### src/rtl/m3_step_monitor.sv
// m3 step-timing receiver: measures clocks per step, checks the 15,0..11 index sequence, flags overspeed/stall.
// Optional round-length accumulator enabled by defining M3_STEP_MONITOR_AVG_EN.
module m3_step_monitor #(
  parameter int CNT_W        = 22,
  parameter int PERIOD_MIN_P = 40,
  parameter int PERIOD_MAX_P = 4000000,
  parameter int LAST_STEP_P  = 11
) (
  input  logic             clkI,
  input  logic             nRstI,
  input  logic             workingI,
  input  logic             nextStepI,
  input  logic [3:0]       stepI,
  output logic [CNT_W-1:0] periodO,
  output logic             periodValidO,
  output logic             roundDoneO,
  output logic [15:0]      roundCntO,
  output logic             overSpeedO,
  output logic             stallO,
  output logic             seqErrO,
  output logic [CNT_W+3:0] roundLenO
);

  localparam logic [CNT_W-1:0] CNT_ALL1 = {CNT_W{1'b1}};
  localparam logic [CNT_W-1:0] CNT_ONE  = {{(CNT_W-1){1'b0}}, 1'b1};
  localparam logic [CNT_W-1:0] MIN_C    = CNT_W'(PERIOD_MIN_P);
  localparam logic [CNT_W-1:0] MAX_C    = CNT_W'(PERIOD_MAX_P);
  localparam logic [3:0]       LAST_C   = 4'(LAST_STEP_P);

  logic [CNT_W-1:0] cnt_r;
  logic [CNT_W-1:0] cntInc_s;
  logic [3:0]       expStep_r;
  logic [3:0]       nextExp_s;
  logic             first_r;
  logic             isLast_s;
  logic             mismatch_s;
  logic [CNT_W-1:0] period_r;
  logic             periodValid_r;
  logic             roundDone_r;
  logic [15:0]      roundCnt_r;
  logic             overSpeed_r;
  logic             stall_r;
  logic             seqErr_r;

  // Next-state helpers: saturating count and expected-index tracking
  always_comb begin
    cntInc_s   = (cnt_r == CNT_ALL1) ? cnt_r : (cnt_r + CNT_ONE);
    isLast_s   = (stepI == LAST_C);
    mismatch_s = (stepI != expStep_r);
    nextExp_s  = isLast_s ? 4'd0 : (stepI + 4'd1);
  end

  // Period counter, sequence tracking and status flags
  always_ff @(posedge clkI or negedge nRstI) begin
    if (!nRstI) begin
      cnt_r         <= CNT_ONE;
      expStep_r     <= 4'hF;
      first_r       <= 1'b1;
      period_r      <= {CNT_W{1'b0}};
      periodValid_r <= 1'b0;
      roundDone_r   <= 1'b0;
      roundCnt_r    <= 16'd0;
      overSpeed_r   <= 1'b0;
      stall_r       <= 1'b0;
      seqErr_r      <= 1'b0;
    end else if (!workingI) begin
      cnt_r         <= CNT_ONE;
      expStep_r     <= 4'hF;
      first_r       <= 1'b1;
      period_r      <= {CNT_W{1'b0}};
      periodValid_r <= 1'b0;
      roundDone_r   <= 1'b0;
      roundCnt_r    <= 16'd0;
      overSpeed_r   <= 1'b0;
      stall_r       <= 1'b0;
      seqErr_r      <= 1'b0;
    end else begin
      periodValid_r <= 1'b0;
      roundDone_r   <= 1'b0;
      if (nextStepI) begin
        cnt_r     <= CNT_ONE;
        expStep_r <= nextExp_s;
        first_r   <= 1'b0;
        stall_r   <= 1'b0;
        if (mismatch_s) begin
          seqErr_r <= 1'b1;
        end
        // The very first strobe only anchors the period measurement
        if (!first_r) begin
          period_r      <= cnt_r;
          periodValid_r <= 1'b1;
          overSpeed_r   <= (cnt_r < MIN_C);
          if (isLast_s) begin
            roundDone_r <= 1'b1;
            if (roundCnt_r != 16'hFFFF) begin
              roundCnt_r <= roundCnt_r + 16'd1;
            end
          end
        end
      end else begin
        cnt_r <= cntInc_s;
        // Flag goes high as the counter steps past the maximum legal period
        if (cnt_r >= MAX_C) begin
          stall_r <= 1'b1;
        end
      end
    end
  end

`ifdef M3_STEP_MONITOR_AVG_EN
  logic [CNT_W+3:0] acc_r;
  logic [CNT_W+3:0] roundLen_r;
  logic [CNT_W+3:0] cntExt_s;
  logic             accOk_r;

  assign cntExt_s = {4'd0, cnt_r};

  // Sum of step periods over a clean round, published at the last step
  always_ff @(posedge clkI or negedge nRstI) begin
    if (!nRstI) begin
      acc_r      <= {(CNT_W+4){1'b0}};
      roundLen_r <= {(CNT_W+4){1'b0}};
      accOk_r    <= 1'b0;
    end else if (!workingI) begin
      acc_r      <= {(CNT_W+4){1'b0}};
      roundLen_r <= {(CNT_W+4){1'b0}};
      accOk_r    <= 1'b0;
    end else if (nextStepI) begin
      if (first_r) begin
        acc_r   <= {(CNT_W+4){1'b0}};
        accOk_r <= !mismatch_s;
      end else if (isLast_s) begin
        if (accOk_r && !mismatch_s) begin
          roundLen_r <= acc_r + cntExt_s;
        end
        acc_r   <= {(CNT_W+4){1'b0}};
        accOk_r <= 1'b1;
      end else begin
        acc_r <= acc_r + cntExt_s;
        if (mismatch_s) begin
          accOk_r <= 1'b0;
        end
      end
    end
  end

  assign roundLenO = roundLen_r;
`else
  assign roundLenO = {(CNT_W+4){1'b0}};
`endif

  assign periodO      = period_r;
  assign periodValidO = periodValid_r;
  assign roundDoneO   = roundDone_r;
  assign roundCntO    = roundCnt_r;
  assign overSpeedO   = overSpeed_r;
  assign stallO       = stall_r;
  assign seqErrO      = seqErr_r;

endmodule

### config.mk
export PLATFORM = asap7
export DESIGN_NAME = m3_step_monitor
export DESIGN_NICKNAME = d
export VERILOG_FILES = /design/src/rtl/m3_step_monitor.sv
export SDC_FILE = /design/constraint.sdc
export NUM_CORES = 1
export LEC_CHECK = 0
export CAP_MARGIN = 20
export CORE_ASPECT_RATIO = 0.6
export CORE_MARGIN = 3
export CORE_UTILIZATION = 50
export CORNER = TC
export DETAILED_ROUTE_END_ITERATION = 16
export DONT_BUFFER_PORTS = 1
export PLACE_DENSITY = 0.72
export SLEW_MARGIN = 10
export SYNTH_ARGS = -nofsm -noshare
export SYNTH_HDL_FRONTEND = slang
export SYNTH_SLANG_ARGS = --single-unit
### constraint.sdc
# times in ps, capacitances in fF
create_clock -name clkI -period 620 [get_ports clkI]
set_input_delay 124 -clock clkI [delete_from_list [all_inputs] [get_ports clkI]]
set_output_delay 124 -clock clkI [all_outputs]
set_load 1 [all_outputs]
### asap7_excerpts/config.mk
# Excerpt of asap7/config.mk
# A value set with ?= is a default, which the design's own settings replace.
export DONT_USE_CELLS          = *x1p*_ASAP7* *xp*_ASAP7*
export DONT_USE_CELLS          += SDF* ICG*
export PLACE_DENSITY ?= 0.60
export MIN_ROUTING_LAYER       ?= M2
export MIN_CLK_ROUTING_LAYER   ?= M4
export MAX_ROUTING_LAYER       ?= M7
### asap7_excerpts/tech.lef
# Excerpt of asap7/lef/asap7_tech_1x_201209.lef
LAYER M1
  TYPE ROUTING ;
  DIRECTION VERTICAL ;
  PITCH 0.036 ;
  WIDTH 0.018 ;
END M1
LAYER M2
  TYPE ROUTING ;
  DIRECTION HORIZONTAL ;
  WIDTH 0.018 ;
  PITCH 0.045 0.036 ;
END M2
LAYER M3
  TYPE ROUTING ;
  DIRECTION VERTICAL ;
  PITCH 0.036 ;
  WIDTH 0.018 ;
END M3
LAYER M4
  TYPE ROUTING ;
  DIRECTION HORIZONTAL ;
  PITCH 0.048 ;
  WIDTH 0.024 ;
END M4
LAYER M5
  TYPE ROUTING ;
  DIRECTION VERTICAL ;
  PITCH 0.048 ;
  WIDTH 0.024 ;
END M5
LAYER M6
  TYPE ROUTING ;
  DIRECTION HORIZONTAL ;
  PITCH 0.064 ;
  WIDTH 0.032 ;
END M6
LAYER M7
  TYPE ROUTING ;
  DIRECTION VERTICAL ;
  PITCH 0.064 ;
  WIDTH 0.032 ;
  TYPE ROUTING ;
  DIRECTION VERTICAL ;
END M7
# Excerpt of asap7/lef/asap7sc7p5t_28_R_1x_220121a.lef
SITE asap7sc7p5t
  CLASS CORE ;
  SIZE 0.054 BY 0.270 ;
END asap7sc7p5t
### asap7_excerpts/setRC.tcl
# Excerpt of asap7/setRC.tcl
# kohm/um and fF/um, for estimates until the routed wires are extracted.
set_layer_rc -layer M2 -resistance 4.62311E-02 -capacitance 1.84542E-01
set_layer_rc -layer M3 -resistance 3.63251E-02 -capacitance 1.53955E-01
set_layer_rc -layer M4 -resistance 2.03083E-02 -capacitance 1.89434E-01
set_layer_rc -layer M5 -resistance 1.93005E-02 -capacitance 1.71593E-01
set_layer_rc -layer M6 -resistance 1.18619E-02 -capacitance 1.76146E-01
set_layer_rc -layer M7 -resistance 1.25311E-02 -capacitance 1.47030E-01
set_wire_rc -signal -resistance 3.23151E-02 -capacitance 1.73323E-01
set_wire_rc -clock -resistance 5.13971E-02 -capacitance 1.44549E-01
### asap7_excerpts/cells.lib
/* Parts of the Liberty data used for synthesis and timing (excerpt, values as in the source). It
   holds, for a selection of cell families, the type with the most total area after synthesis of run
   1. It also covers part of the worst setup path after synthesis of run 1. Delay tables are given
   for some arcs of that path. Units and nominal conditions, the same in each file, are given once.
   Other cells, attributes and tables are omitted. */
/* asap7/lib/NLDM/asap7sc7p5t_AO_RVT_TT_nldm_211120.lib.gz */
library (asap7sc7p5t_AO_RVT_TT_nldm_211120) {
  delay_model : table_lookup;
  capacitive_load_unit (1,ff);
  leakage_power_unit : "1pW";
  time_unit : "1ps";
  voltage_unit : "1V";
  nom_temperature : 25;
  nom_voltage : 0.7;
  operating_conditions (PVT_0P7V_25C) {
    process : 1;
    temperature : 25;
    voltage : 0.7;
  }
  cell (AO21x1_ASAP7_75t_R) {
    area : 0.08748;
    leakage_power () {
      value : 121.333;
    }
    pin (Y) {
      direction : output;
      function : "(A1 * A2) + (B)";
    }
    pin (A1) {
      direction : input;
      capacitance : 0.556025;
    }
    pin (A2) {
      direction : input;
      capacitance : 0.57002;
    }
    pin (B) {
      direction : input;
      capacitance : 0.570737;
    }
  }
}
/* asap7/lib/NLDM/asap7sc7p5t_INVBUF_RVT_TT_nldm_220122.lib.gz */
library (asap7sc7p5t_INVBUF_RVT_TT_nldm_211120) {
  cell (BUFx2_ASAP7_75t_R) {
    area : 0.0729;
    leakage_power () {
      value : 136.426;
    }
    pin (Y) {
      direction : output;
      function : "A";
    }
    pin (A) {
      direction : input;
      capacitance : 0.534279;
    }
  }
  cell (INVx1_ASAP7_75t_R) {
    area : 0.04374;
    leakage_power () {
      value : 51.1588;
    }
    pin (Y) {
      direction : output;
      function : "!A";
    }
    pin (A) {
      direction : input;
      capacitance : 0.619928;
    }
  }
}
/* asap7/lib/NLDM/asap7sc7p5t_OA_RVT_TT_nldm_211120.lib.gz */
library (asap7sc7p5t_OA_RVT_TT_nldm_211120) {
  lu_table_template (delay_template_7x7_x1) {
    variable_1 : input_net_transition;
    variable_2 : total_output_net_capacitance;
  }
  cell (OA21x2_ASAP7_75t_R) {
    area : 0.10206;
    pin (Y) {
      direction : output;
      function : "(A1 * B) + (A2 * B)";
      timing () {
        related_pin : "A2";
        timing_sense : positive_unate;
        timing_type : combinational;
        cell_rise (delay_template_7x7_x1) {
          index_1 ("5, 10, 20, 40, 80, 160, 320");
          index_2 ("1.44, 2.88, 5.76, 11.52, 23.04, 46.08, 92.16");
          values ( \
            "20.4887, 24.1613, 30.5242, 42.2934, 65.2524, 110.895, 202.052", \
            "21.9589, 25.6327, 31.9927, 43.7654, 66.7226, 112.372, 203.535", \
            "25.0815, 28.7889, 35.1427, 46.9353, 69.8954, 115.543, 206.698", \
            "30.4579, 34.2161, 40.6171, 52.3912, 75.3931, 120.895, 212.078", \
            "37.5219, 41.3087, 47.7612, 59.6693, 82.7728, 128.479, 219.645", \
            "46.9983, 50.9958, 57.5729, 69.4294, 92.5003, 138.457, 229.699", \
            "59.203, 63.6629, 70.8794, 82.654, 105.725, 151.373, 243.092" \
          );
        }
      }
    }
    pin (A1) {
      direction : input;
      capacitance : 0.554684;
    }
    pin (A2) {
      direction : input;
      capacitance : 0.584891;
    }
    pin (B) {
      direction : input;
      capacitance : 0.572654;
    }
  }
  cell (OAI22x1_ASAP7_75t_R) {
    area : 0.1458;
    leakage_power () {
      value : 175.944;
    }
    pin (Y) {
      direction : output;
      function : "(!A1 * !A2) + (!B1 * !B2)";
    }
    pin (A1) {
      direction : input;
      capacitance : 1.07027;
    }
    pin (A2) {
      direction : input;
      capacitance : 1.2082;
    }
    pin (B1) {
      direction : input;
      capacitance : 0.978748;
    }
    pin (B2) {
      direction : input;
      capacitance : 1.12179;
    }
  }
}
/* asap7/lib/NLDM/asap7sc7p5t_SEQ_RVT_TT_nldm_220123.lib */
library (asap7sc7p5t_SEQ_RVT_TT_nldm_220123) {
  cell (DFFASRHQNx1_ASAP7_75t_R) {
    area : 0.37908;
    leakage_power () {
      value : 288.555;
    }
    pin (QN) {
      direction : output;
      function : "IQN";
    }
    pin (CLK) {
      direction : input;
      capacitance : 0.462899;
    }
    pin (D) {
      direction : input;
      capacitance : 0.561679;
    }
    pin (RESETN) {
      direction : input;
      capacitance : 0.73979;
    }
    pin (SETN) {
      direction : input;
      capacitance : 1.07945;
    }
    ff (IQN,IQNN) {
      clear : "!SETN";
      clocked_on : "CLK";
      next_state : "!D";
      preset : "!RESETN";
    }
  }
}
/* asap7/lib/NLDM/asap7sc7p5t_SIMPLE_RVT_TT_nldm_211120.lib.gz */
library (asap7sc7p5t_SIMPLE_RVT_TT_nldm_211120) {
  lu_table_template (delay_template_7x7_x1) {
    variable_1 : input_net_transition;
    variable_2 : total_output_net_capacitance;
  }
  cell (AND4x1_ASAP7_75t_R) {
    area : 0.10206;
    pin (Y) {
      direction : output;
      function : "(A * B * C * D)";
      timing () {
        related_pin : "D";
        timing_sense : positive_unate;
        timing_type : combinational;
        cell_rise (delay_template_7x7_x1) {
          index_1 ("5, 10, 20, 40, 80, 160, 320");
          index_2 ("0.72, 1.44, 2.88, 5.76, 11.52, 23.04, 46.08");
          values ( \
            "29.5886, 33.749, 40.7354, 53.0173, 76.1411, 121.677, 212.504", \
            "30.4969, 34.6569, 41.6379, 53.9234, 77.0467, 122.586, 213.414", \
            "32.0554, 36.2086, 43.1849, 55.4628, 78.6047, 124.145, 214.974", \
            "34.6562, 38.8643, 45.865, 58.1706, 81.3226, 126.866, 217.701", \
            "38.5655, 42.8539, 50.0161, 62.5208, 85.8363, 131.424, 222.226", \
            "44.3207, 48.7929, 56.1568, 68.806, 92.2608, 138.17, 229.015", \
            "52.2976, 57.1565, 64.9363, 77.9742, 101.703, 147.589, 238.849" \
          );
        }
      }
    }
    pin (A) {
      direction : input;
      capacitance : 0.59462;
    }
    pin (B) {
      direction : input;
      capacitance : 0.552521;
    }
    pin (C) {
      direction : input;
      capacitance : 0.549304;
    }
    pin (D) {
      direction : input;
      capacitance : 0.567779;
    }
  }
  cell (AND5x1_ASAP7_75t_R) {
    area : 0.11664;
    pin (Y) {
      direction : output;
      function : "(A * B * C * D * E)";
      timing () {
        related_pin : "E";
        timing_sense : positive_unate;
        timing_type : combinational;
        cell_rise (delay_template_7x7_x1) {
          index_1 ("5, 10, 20, 40, 80, 160, 320");
          index_2 ("5.76, 11.52, 23.04, 46.08, 92.16, 184.32, 368.64");
          values ( \
            "60.6385, 84.1885, 129.857, 220.712, 402.285, 765.358, 1491.16", \
            "61.6169, 85.1596, 130.832, 221.673, 403.258, 766.331, 1492.13", \
            "63.2084, 86.7433, 132.407, 223.264, 404.848, 767.922, 1493.72", \
            "65.7611, 89.3145, 134.986, 225.854, 407.423, 770.498, 1496.3", \
            "69.8445, 93.4479, 139.169, 230.035, 411.609, 774.541, 1500.48", \
            "75.2529, 99.0913, 145.077, 236.026, 417.502, 780.467, 1506.36", \
            "82.703, 106.835, 152.879, 243.945, 425.784, 788.803, 1514.52" \
          );
        }
      }
    }
    pin (A) {
      direction : input;
      capacitance : 0.515454;
    }
    pin (B) {
      direction : input;
      capacitance : 0.467662;
    }
    pin (C) {
      direction : input;
      capacitance : 0.466734;
    }
    pin (D) {
      direction : input;
      capacitance : 0.468173;
    }
    pin (E) {
      direction : input;
      capacitance : 0.505024;
    }
  }
}
# Cells and area after synthesis of run 1, for the excerpt's cell types
# synth_cells_by_type
cell_type	n	area_um2
DFFASRHQNx1	70	26.536
OAI22x1	22	3.208
BUFx2	38	2.770
INVx1	51	2.231
AO21x1	18	1.575
OA21x2	12	1.225
AND4x1	6	0.612
AND5x1	1	0.117
types not in the excerpt (23)	142	15.032
total	360	53.304

# Worst setup path after synthesis of run 1, arc by arc
# No wires, ideal clock.
# synth_path_start
kind	in2reg
input_arrival_ps	124.0
# synth_arcs
cell_type	arc	edges	input_transition_ps	fanout	load_fF	cell_delay_ps	out_arrival_ps
AND2x2	A -> Y	rise -> rise	0.0	4	2.09	20.0	144.0
AND5x1	E -> Y	rise -> rise	14.6	6	5.77	62.4	206.4
AND3x1	A -> Y	rise -> rise	59.2	6	3.77	48.2	254.6
AND4x1	D -> Y	rise -> rise	39.2	1	0.58	33.8	288.4
OA21x2	A2 -> Y	rise -> rise	14.2	1	0.56	21.0	309.4
# synth_capture
t_arrival_ps	309.4
required_time_ps	601.1
setup_slack_ps	291.8

==> results of run 1 <==
## worst reg2reg max path, stage delays in order, from the launching register on
cell and delay [ps]:
DFFASRHQNx1 78, OR5x1 75, OR5x2 77, NAND3x2 43, OA21x2 35, OA21x2 21
## power groups by stage
stage | clock, W | combinational [W] | sequential, W
2_1_floorplan | 0 | 0.0000170 | 0.0000814
3_3_place_gp | 0 | 0.0000141 | 0.0000816
3_5_place_dp | 0 | 0.0000142 | 0.0000816
4_1_cts | 0.0000927 | 0.0000143 | 0.0000792
5_1_grt | 0.0000968 | 0.0000161 | 0.0000792
6_report | 0.0000912 | 0.0000147 | 0.0000792
## Yosys cell counts, types with 2 or more instances
master	count	share of area
OA211x2	9	0.020
NOR3x1	4	0.012
DFFASRHQNx1	70	0.50
BUFx2	38	0.052
AOI211x1	2	0.0066
INVx1	51	0.042
OR5x1	3	0.0066
OR4x1	13	0.025
NOR2x1	8	0.013
AND4x1	6	0.011
NAND2x1	13	0.021
AND3x1	13	0.021
XNOR2x2	7	0.021
AND2x2	15	0.025
OR3x1	17	0.028
OAI22x1	22	0.060
AOI21x1	6	0.013
XOR2x2	4	0.012
OAI21x1	11	0.024
OA21x2	12	0.023
OR2x2	9	0.015
AO21x1	18	0.030
## area by class of cell
type,instances,share of cell area
Timing Repair Buffer,1,0.001509
Inverter,51,0.03849
Tap cell,56,0.02818
Multi-Input combinational cell,198,0.3716
Clock buffer,16,0.02994
Sequential cell,70,0.4579
Tie cell,96,0.07245
## cell families (layout without fill, tap and decap cells)
group / after synthesis / after routing / synth area share
compound gates: 81 / 81 / 0.1783
xor+xnor: 11 / 11 / 0.03310
buf+inv: 90 / 68 / 0.09655
flops: 70 / 70 / 0.4978
other cells: 2 / 96 / 0.001641
simple gates: 106 / 106 / 0.1926
## sequential cells by signal (all words and copies together), names as in the netlist
name,flops
roundCntO,16
expStep_r,4
cnt_r,22
periodO,22
seqErrO,1
roundDoneO,1
periodValidO,1
overSpeedO,1
first_r,1
stallO,1
## through the flow
stage,utilization,hold WS (ps),instances
floorplan,-,55.59,454
global placement,0.5598,57.51,472
detailed placement,0.5598,57.39,472
CTS,0.5771,35.10,488
global route,0.5771,32.16,488
finish,0.5771,36.36,488
## routing by layer
metal,up-vias,wire [um],share of wire,global-route usage
M1,1237,-,-,-
M2,1907,418,0.37,0.1176
M3,254,464,0.41,0.08406
M4,50,205,0.18,0.03925
M5,0,50,0.044,0.01563
M6,0,0,0,0
M7,-,0,0,0
## cells in the final DEF, fill, tap and decap left out, types with 8 or more instances in the layout
master / count
AND2x2: 15
AND3x1: 13
AO21x1: 18
BUFx4: 9
DFFASRHQNx1: 70
INVx1: 51
NAND2x1: 13
NOR2x1: 8
OA211x2: 9
OA21x2: 12
OAI21x1: 11
OAI22x1: 22
OR2x2: 9
OR3x1: 17
OR4x1: 13
TIEHIx1: 70
TIELOx1: 26
## worst max-delay path by stage
stage                          endpoint  slack [ps]  depth (start not counted)
final                     roundCntO[12]         274                          5
after global routing      roundCntO[12]         272                          5
after CTS                 roundCntO[12]         279                          5
after detailed placement     overSpeedO         262                          4
after global placement       overSpeedO         264                          4
after floorplan           roundCntO[12]         292                          5
==> results.cfg, run 1 <==
[status]
status = finished clean

[critical_path]
cp_common_cell = OA21x2
worstPathMaxFanout = 13
cp.required_ps = 666
slowest_delay_ps = 78
reg2reg_slack_ps = 274
arrival_ps = 392
start_kind = register
cp_top_family = simple AND/OR/NAND/NOR gates
cp-end-kind = register
r2r_end = roundCntO[12]
startpoint = roundCntO[10]
rr_startpoint = roundCntO[10]
cp_slowest_cell = DFFASRHQNx1
cp_cell_sequence = OR5x1 > OR5x2 > NAND3x2 > OA21x2 > OA21x2
crit_buf_inv = 0
ff2ff_path_depth = 5
criticalPathCategory = reg2reg

[placement]
place.gp.congestion = 0.5565
portBuffers = 0
place_hpwl_um = 881.7
dp_slack_ps = 262.3
placed_cell_area_um2 = 56.22

[floorplan]
rows = 28
io_pins = 77
die_area_um2 = 270.5
die_h_um = 14.00
initial_core_util = 0.5308
die_w_um = 19.33
core_um2 = 100.4

[hold_path]
hold_class = in2async

[sta]
slew_headroom = 0.2191
worst-slew-pin-transition_ps = 249.9
min_period_over_period = 0.5582
post-route-min-period_ps = 346.1
setup_viol = 0
fin_ws_ps = 273.9
timing.fmax_mhz = 2890
slew_violations = 0
hold_viol_final = 0
skew_ps = 3.881
tns_ps = 0
rsz0062_at_grt = false

[clock_network]
clk_path_buf_depth = 2
cts_made_buffers = 9
root_buffer = BUFx4
clkSinkCount = 70
htreeDepth = 3
cts_setup_buffers = 0
insertion_delay_ps = 62
postCtsHoldBufs = 0
cts.clk_slew.worst_paths_ps = 21
cts_tree = built
cts_resized = 0

[global_route]
overflow = 0
grt_pass1_vias = 3091
track_usage = 0.05174
grt_first_pass_wirelength_um = 1758
grt_max_degree = 71

[power]
clock_power_share = 0.493
intPower_w = 0.0001306
seqPwrFrac = 0.428
p_sw_frac = 0.2943
cellPowerDensity_nw_per_um2 = 3194
finalPower_w = 0.0001851
p_leak_nw = 35.73
pwr-share-comb = 0.079
peakVddDrop_mv = 1.144
p_sw_w = 0.00005448

[finish]
multi_input_area_um2 = 21.53
drive_above_1_share = 0.1782
n_antenna_cell = 0
area_delta_synth_final_pct = 8.726
final_nets = 435
fillerInstances = 561
design_area_um2 = 57.96
area.sequential_um2 = 26.54

[synth]
synth_top_flop_cell = DFFASRHQNx1
syn_area_per_cell_um2 = 0.1481
ys_types = 31
ys_ff_latch = 70
netlist_instances = 360
ys_seq_area_frac = 0.4978
async_reset_ff_frac = 1.000
synth_area_um2 = 53.30
yosys_warnings = 1

[route]
wl_per_cell_um = 2.334
wl_um = 1139
ant_nets = 0
via_per_inst = 7.066
drc = 0
drtIter0Drc = 105
vias = 3448
firstDrtPassIters = 2

[run]
drv_cap = 0
(Power assumes the default switching activity.)
==> inputs of run 2 (changes only) <==
--- a/config.mk
+++ b/config.mk
@@ -5,6 +5,7 @@
 export SDC_FILE = /design/constraint.sdc
 export NUM_CORES = 1
 export LEC_CHECK = 0
+export ABC_AREA = 1
 export CAP_MARGIN = 20
 export CORE_ASPECT_RATIO = 0.6
 export CORE_MARGIN = 3
@@ -12,7 +13,7 @@
 export CORNER = TC
 export DETAILED_ROUTE_END_ITERATION = 16
 export DONT_BUFFER_PORTS = 1
-export PLACE_DENSITY = 0.72
+export PLACE_DENSITY = 0.74
 export SLEW_MARGIN = 10
 export SYNTH_ARGS = -nofsm -noshare
 export SYNTH_HDL_FRONTEND = slang
==> constraint.sdc (replaced) <==
# times in ps, capacitances in fF
create_clock -name clkI -period 280 [get_ports clkI]
set_input_delay 56 -clock clkI [delete_from_list [all_inputs] [get_ports clkI]]
set_output_delay 56 -clock clkI [all_outputs]
set_load 1 [all_outputs]
==> results.cfg, run 2 <==
[synth]
ys_types = 28
netlist_instances = 443
syn_area_per_cell_um2 = 0.1367
yosys.cell_count.top_type = INVx1
synth_area_um2 = 60.55
async_reset_ff_frac = 1.000
synth_common_cells = 76 x INVx1, 70 x DFFASRHQNx1, 49 x NOR2x1
ys_seq_area_frac = 0.4382
yosysTopAreaCell = DFFASRHQNx1
ys_ff_latch = 70
synthTopCellsByArea = DFFASRHQNx1 44%, NOR2x1 7.1%, INVx1 5.5%
yosys_warnings = 1
synth_top_flop_cell = DFFASRHQNx1
synth_top_area_frac = 0.4382

[sta]
hold_viol_final = 0
worst-slew-pin-transition_ps = 113.8
post-route-min-period_ps = 267.6
tns_ps = 0
slew_violations = 0
holdWs_ps = 2.546
skew_ps = 4.059
timing.fmax_mhz = 3737
slew_headroom = 0.6444
rsz0062_at_grt = false
setup_viol = 0
min_period_over_period = 0.9557

[placement]
portBuffers = 0
place_hpwl_um = 1032
place.gp.congestion = 0.5661
placedCellCount = 586

[status]
status = finished clean

[floorplan]
initial_core_util = 0.5284
die_h_um = 14.52
core_um2 = 114.6
rows = 30
die_w_um = 20.21
die_area_um2 = 293.5
io_pins = 77

[critical_path]
arrival_ps = 312
worstPathMaxFanout = 5
start_kind = register
cp.required_ps = 324
cp_slowest_cell = DFFASRHQNx1
slowest_delay_ps = 87
criticalPathCategory = reg2reg
cp_cell_sequence = NOR2x1 > NAND2x1 > NOR2x1 > NAND2x1 > XOR2x2 > AOI21x1
cp-end-kind = register

[clock_network]
clkSinkCount = 70
insertion_delay_ps = 63
cts.clk_slew.worst_paths_ps = 23
htreeDepth = 3
clk_path_buf_depth = 2
cts_made_buffers = 9
root_buffer = BUFx4
cts_tree = built

[power]
cellPowerDensity_nw_per_um2 = 6261
peakVddDrop_mv = 2.718
p_leak_nw = 49.01

[global_route]
grt_first_pass_wirelength_um = 2032
track_usage = 0.05466
grt_pass1_vias = 3576
grt_max_degree = 71
overflow = 0

[finish]
area_delta_synth_final_pct = 14.78
final_cell_mix = 76 x INVx1, 70 x DFFASRHQNx1, 70 x TIEHIx1, 49 x NOR2x1
n_antenna_cell = 0
final_nets = 566
final_common_cell = INVx1
post-route-util = 0.6065
final_cell_count_no_fill = 623
drive_above_1_share = 0.2185

[route]
drtIter0Drc = 114
via_per_inst = 6.465
ant_nets = 0
firstDrtPassIters = 4
wl_um = 1338
wl_per_cell_um = 2.148
vias = 4028
drc = 0

[hold_path]
hold_class = in2reg

[run]
drv_cap = 0
==> run 2: layout make-up <==
cell class,count,area [um^2]
fill,631,45.10
timing repair buffer,48,4.287
sequential,70,26.54
clock buffer,12,1.473
tie,96,4.199
inverter,76,3.324
tap,60,1.750
clock inverter,4,0.3353
multi-input combinational,257,27.60
==> run 2: path summary, 6_finish.rpt <==
path	startpoint	cells after the start	slack, ps	end
setup / recovery	cnt_r[4]	6	12	cnt_r[12]
hold reg to reg	seqErrO	1	59	seqErrO
max in group asynchronous	nRstI	2	196	expStep_r[2]
hold / removal	nextStepI	2	3	first_r
setup reg to reg	cnt_r[4]	6	12	cnt_r[12]
min in group asynchronous	nRstI	2	17	stallO
==> run 2: repair_timing <==
item | 4_1_cts | 5_1_grt
endpoints found under the setup margin | 0 | 23
endpoints found under the hold margin | 81 | 3
hold buffers | 6 | 3
setup buffers | 0 | 12
==> run 2: through the flow <==
stage	instance area (um^2)	power (W)	worst slack, ps
floorplan	64.66	0.0002213	12.67
global placement	65.71	0.0002169	14.29
detailed placement	65.71	0.0002172	9.176
CTS	68.06	0.0004350	5.155
global route	69.50	0.0004498	4.514
finish	69.50	0.0004352	12.40
==> run 2: cell families after synthesis <==
kind of cell	after synthesis	synth area share
buffers and inverters	114	0.1055
XOR/XNOR	17	0.04503
AO/OA/AOI/OAI	92	0.1751
flip-flops	70	0.4382
AND/OR/NAND/NOR	148	0.2348
other	2	0.001445
==> run 2: power by group <==
| part | leakage [nW] | switching, W | internal [W] | total [W] |
|---|---|---|---|---|
| Combinational | 36.6 | 0.0000323 | 0.0000144 | 0.0000467 |
| Clock | 2.24 | 0.000110 | 0.000103 | 0.000213 |
| Sequential | 10.2 | 0.00000305 | 0.000173 | 0.000176 |
==> run 2: metal layers <==
metal  track usage  up-vias  wire length (um)
M7               0        -                 0
M6               0        0                 0
M5         0.01162        0                45
M4         0.03510       47               228
M3         0.09142      290               537
M2          0.1305     2184               527
M1               -     1507                 -
==> run 2: worst max-delay path, delay by kind of cell (launching register included) <==
family / cells / cell delay (ps)
DFF: 1 / 87
and+or+nand+nor: 4 / 112
xor gates and xnor gates: 1 / 37
AOI/OAI and AO/OA: 1 / 11
==> inputs of run 3 (changes only) <==
--- a/config.mk
+++ b/config.mk
@@ -5,7 +5,6 @@
 export SDC_FILE = /design/constraint.sdc
 export NUM_CORES = 1
 export LEC_CHECK = 0
-export ABC_AREA = 1
 export CAP_MARGIN = 20
 export CORE_ASPECT_RATIO = 0.6
 export CORE_MARGIN = 3
==> results.cfg, run 3 (synthesis gave the netlist of run 1 again) <==
[placement]
dp_slack_ps = -20.34
portBuffers = 0
place.gp.congestion = 0.5711
place_hpwl_um = 956.1
placed_cell_area_um2 = 60.89

[global_route]
grt_use_m2 = 0.1229
overflow = 0
track_usage = 0.05577
grt_pass1_vias = 3420
busiest_layer = M2
grt_first_pass_wirelength_um = 1896
use_m4 = 0.03809
grt_max_degree = 71
grt_use_m3 = 0.09549

[critical_path]
arrival_ps = 353
cp_slowest_cell = OR5x2
cp-end-kind = register
slowest_delay_ps = 70
worstPathMaxFanout = 7
cp_cell_sequence = OR5x1 > OR5x2 > NAND3x2 > BUFx6f > OAI21x1 > OA211x2
cp.required_ps = 340
startpoint = roundCntO[7]
start_kind = register
rr_startpoint = roundCntO[7]
criticalPathCategory = reg2reg

[status]
status = finished with violations
violations = setup timing

[route]
wl_per_cell_um = 2.232
ant_nets = 0
via_per_inst = 6.883
wl_um = 1241
drc = 0
drtIter0Drc = 86
firstDrtPassIters = 4
vias = 3827

[sta]
fin_ws_ps = -13.23
hold_viol_final = 0
slew_violations = 0
slew_headroom = 0.6383
skew_ps = 4.031
worst-slew-pin-transition_ps = 115.7
timing.fmax_mhz = 3410
min_period_over_period = 1.047
rsz0062_at_grt = true
post-route-min-period_ps = 293.2
setup_viol = 14

[finish]
design_area_um2 = 64.50
drive_above_1_share = 0.3020
final_nets = 503
post-route-util = 0.6423
final_cell_mix = 70 x DFFASRHQNx1, 70 x TIEHIx1, 56 x BUFx3, 51 x INVx1, 26 x TIELOx1
n_antenna_cell = 0
area_delta_synth_final_pct = 21.01

[power]
pwr-share-comb = 0.106
seqPwrFrac = 0.408
peakVddDrop_mv = 2.903
p_sw_frac = 0.3161
p_leak_nw = 49.46
cellPowerDensity_nw_per_um2 = 6633
p_sw_w = 0.0001352
clock_power_share = 0.486
intPower_w = 0.0002926

[floorplan]
initial_core_util = 0.5308
rows = 28
io_pins = 77
die_w_um = 19.33
core_um2 = 100.4
die_h_um = 14.00
die_area_um2 = 270.5

[clock_network]
insertion_delay_ps = 63
cts.clk_slew.worst_paths_ps = 22
clk_path_buf_depth = 2
cts_tree = built
root_buffer = BUFx4
htreeDepth = 3
clkSinkCount = 70
cts_made_buffers = 9

[run]
drv_cap = 0

[hold_path]
min_from = workingI
hold_class = in2reg
## run 3: cell types whose count changed in the layout (fill, tap and decap cells not counted), moves of 9 or more
cell	change
AOI21x1	-20
INVx1	-25
XOR2x2	-9
AO22x1	-22
OR3x1	+11
OAI22x1	+22
OR4x1	+10
OR2x2	+9
NOR2x1	-42
BUFx3	+19
NAND2x1	-24
## run 3: per-stage QoR
step | power [W] | std cells | setup TNS [ps] | hold slack (ps)
final | 0.0004279 | 556 | -95.40 | 5.652
after global routing | 0.0004446 | 556 | -167.6 | 0.2133
after CTS | 0.0004282 | 550 | -82.62 | 0.5918
after detailed placement | 0.0002149 | 523 | -98.70 | 38.32
after global placement | 0.0002146 | 523 | -28.01 | 39.02
after floorplan | 0.0002178 | 454 | -348.4 | 29.33
## run 3: power groups by stage
stage                     combinational [W]  clock [W]  sequential [W]
after CTS                         0.0000435   0.000210        0.000175
final                             0.0000454   0.000208        0.000174
after global placement            0.0000347          0        0.000180
after floorplan                   0.0000375          0        0.000180
after detailed placement          0.0000349          0        0.000180
after global routing              0.0000489   0.000221        0.000175
## run 3: final cells by class
| type | count | area (um^2) |
|---|---|---|
| Sequential cell | 70 | 26.54 |
| Fill cell | 548 | 35.93 |
| Tap cell | 56 | 1.633 |
| Timing Repair Buffer | 69 | 6.167 |
| Inverter | 51 | 2.231 |
| Multi-Input combinational cell | 198 | 21.96 |
| Clock buffer | 14 | 1.618 |
| Clock inverter | 2 | 0.1604 |
| Tie cell | 96 | 4.199 |
## run 3: what timing repair did
item,CTS,global route
endpoints found under the hold margin,82,17
hold buffers,8,2
gates cloned,0,0
endpoints found under the setup margin,13,24
pin swaps,4,11
setup buffers,3,4
## run 3: final timing paths
| kind | cells after the start | to | slack, ps |
|---|---|---|---|
| worst max-delay path | 6 | roundCntO[9] | -13 |
| worst min-delay path | 2 | expStep_r[3] | 6 |
| worst max register to register | 6 | roundCntO[9] | -13 |
| worst min register to register | 1 | periodO[3] | 57 |
| max in group asynchronous | 2 | expStep_r[1] | 194 |
| min in group asynchronous | 2 | roundCntO[6] | 19 |
## run 3: routing by layer
metal | vias up | wire length [um]
M1 | 1370 | -
M4 | 60 | 203
M7 | - | 0
M3 | 271 | 530
M6 | 0 | 0
M2 | 2126 | 439
M5 | 0 | 68
## run 3: worst max-delay path, delay by kind of cell, from the launching register on
family,cells,cell delay [ps]
AOI/OAI and AO/OA,2,44
buffers and inverters,1,26
and+or+nand+nor,3,156
DFF,1,62
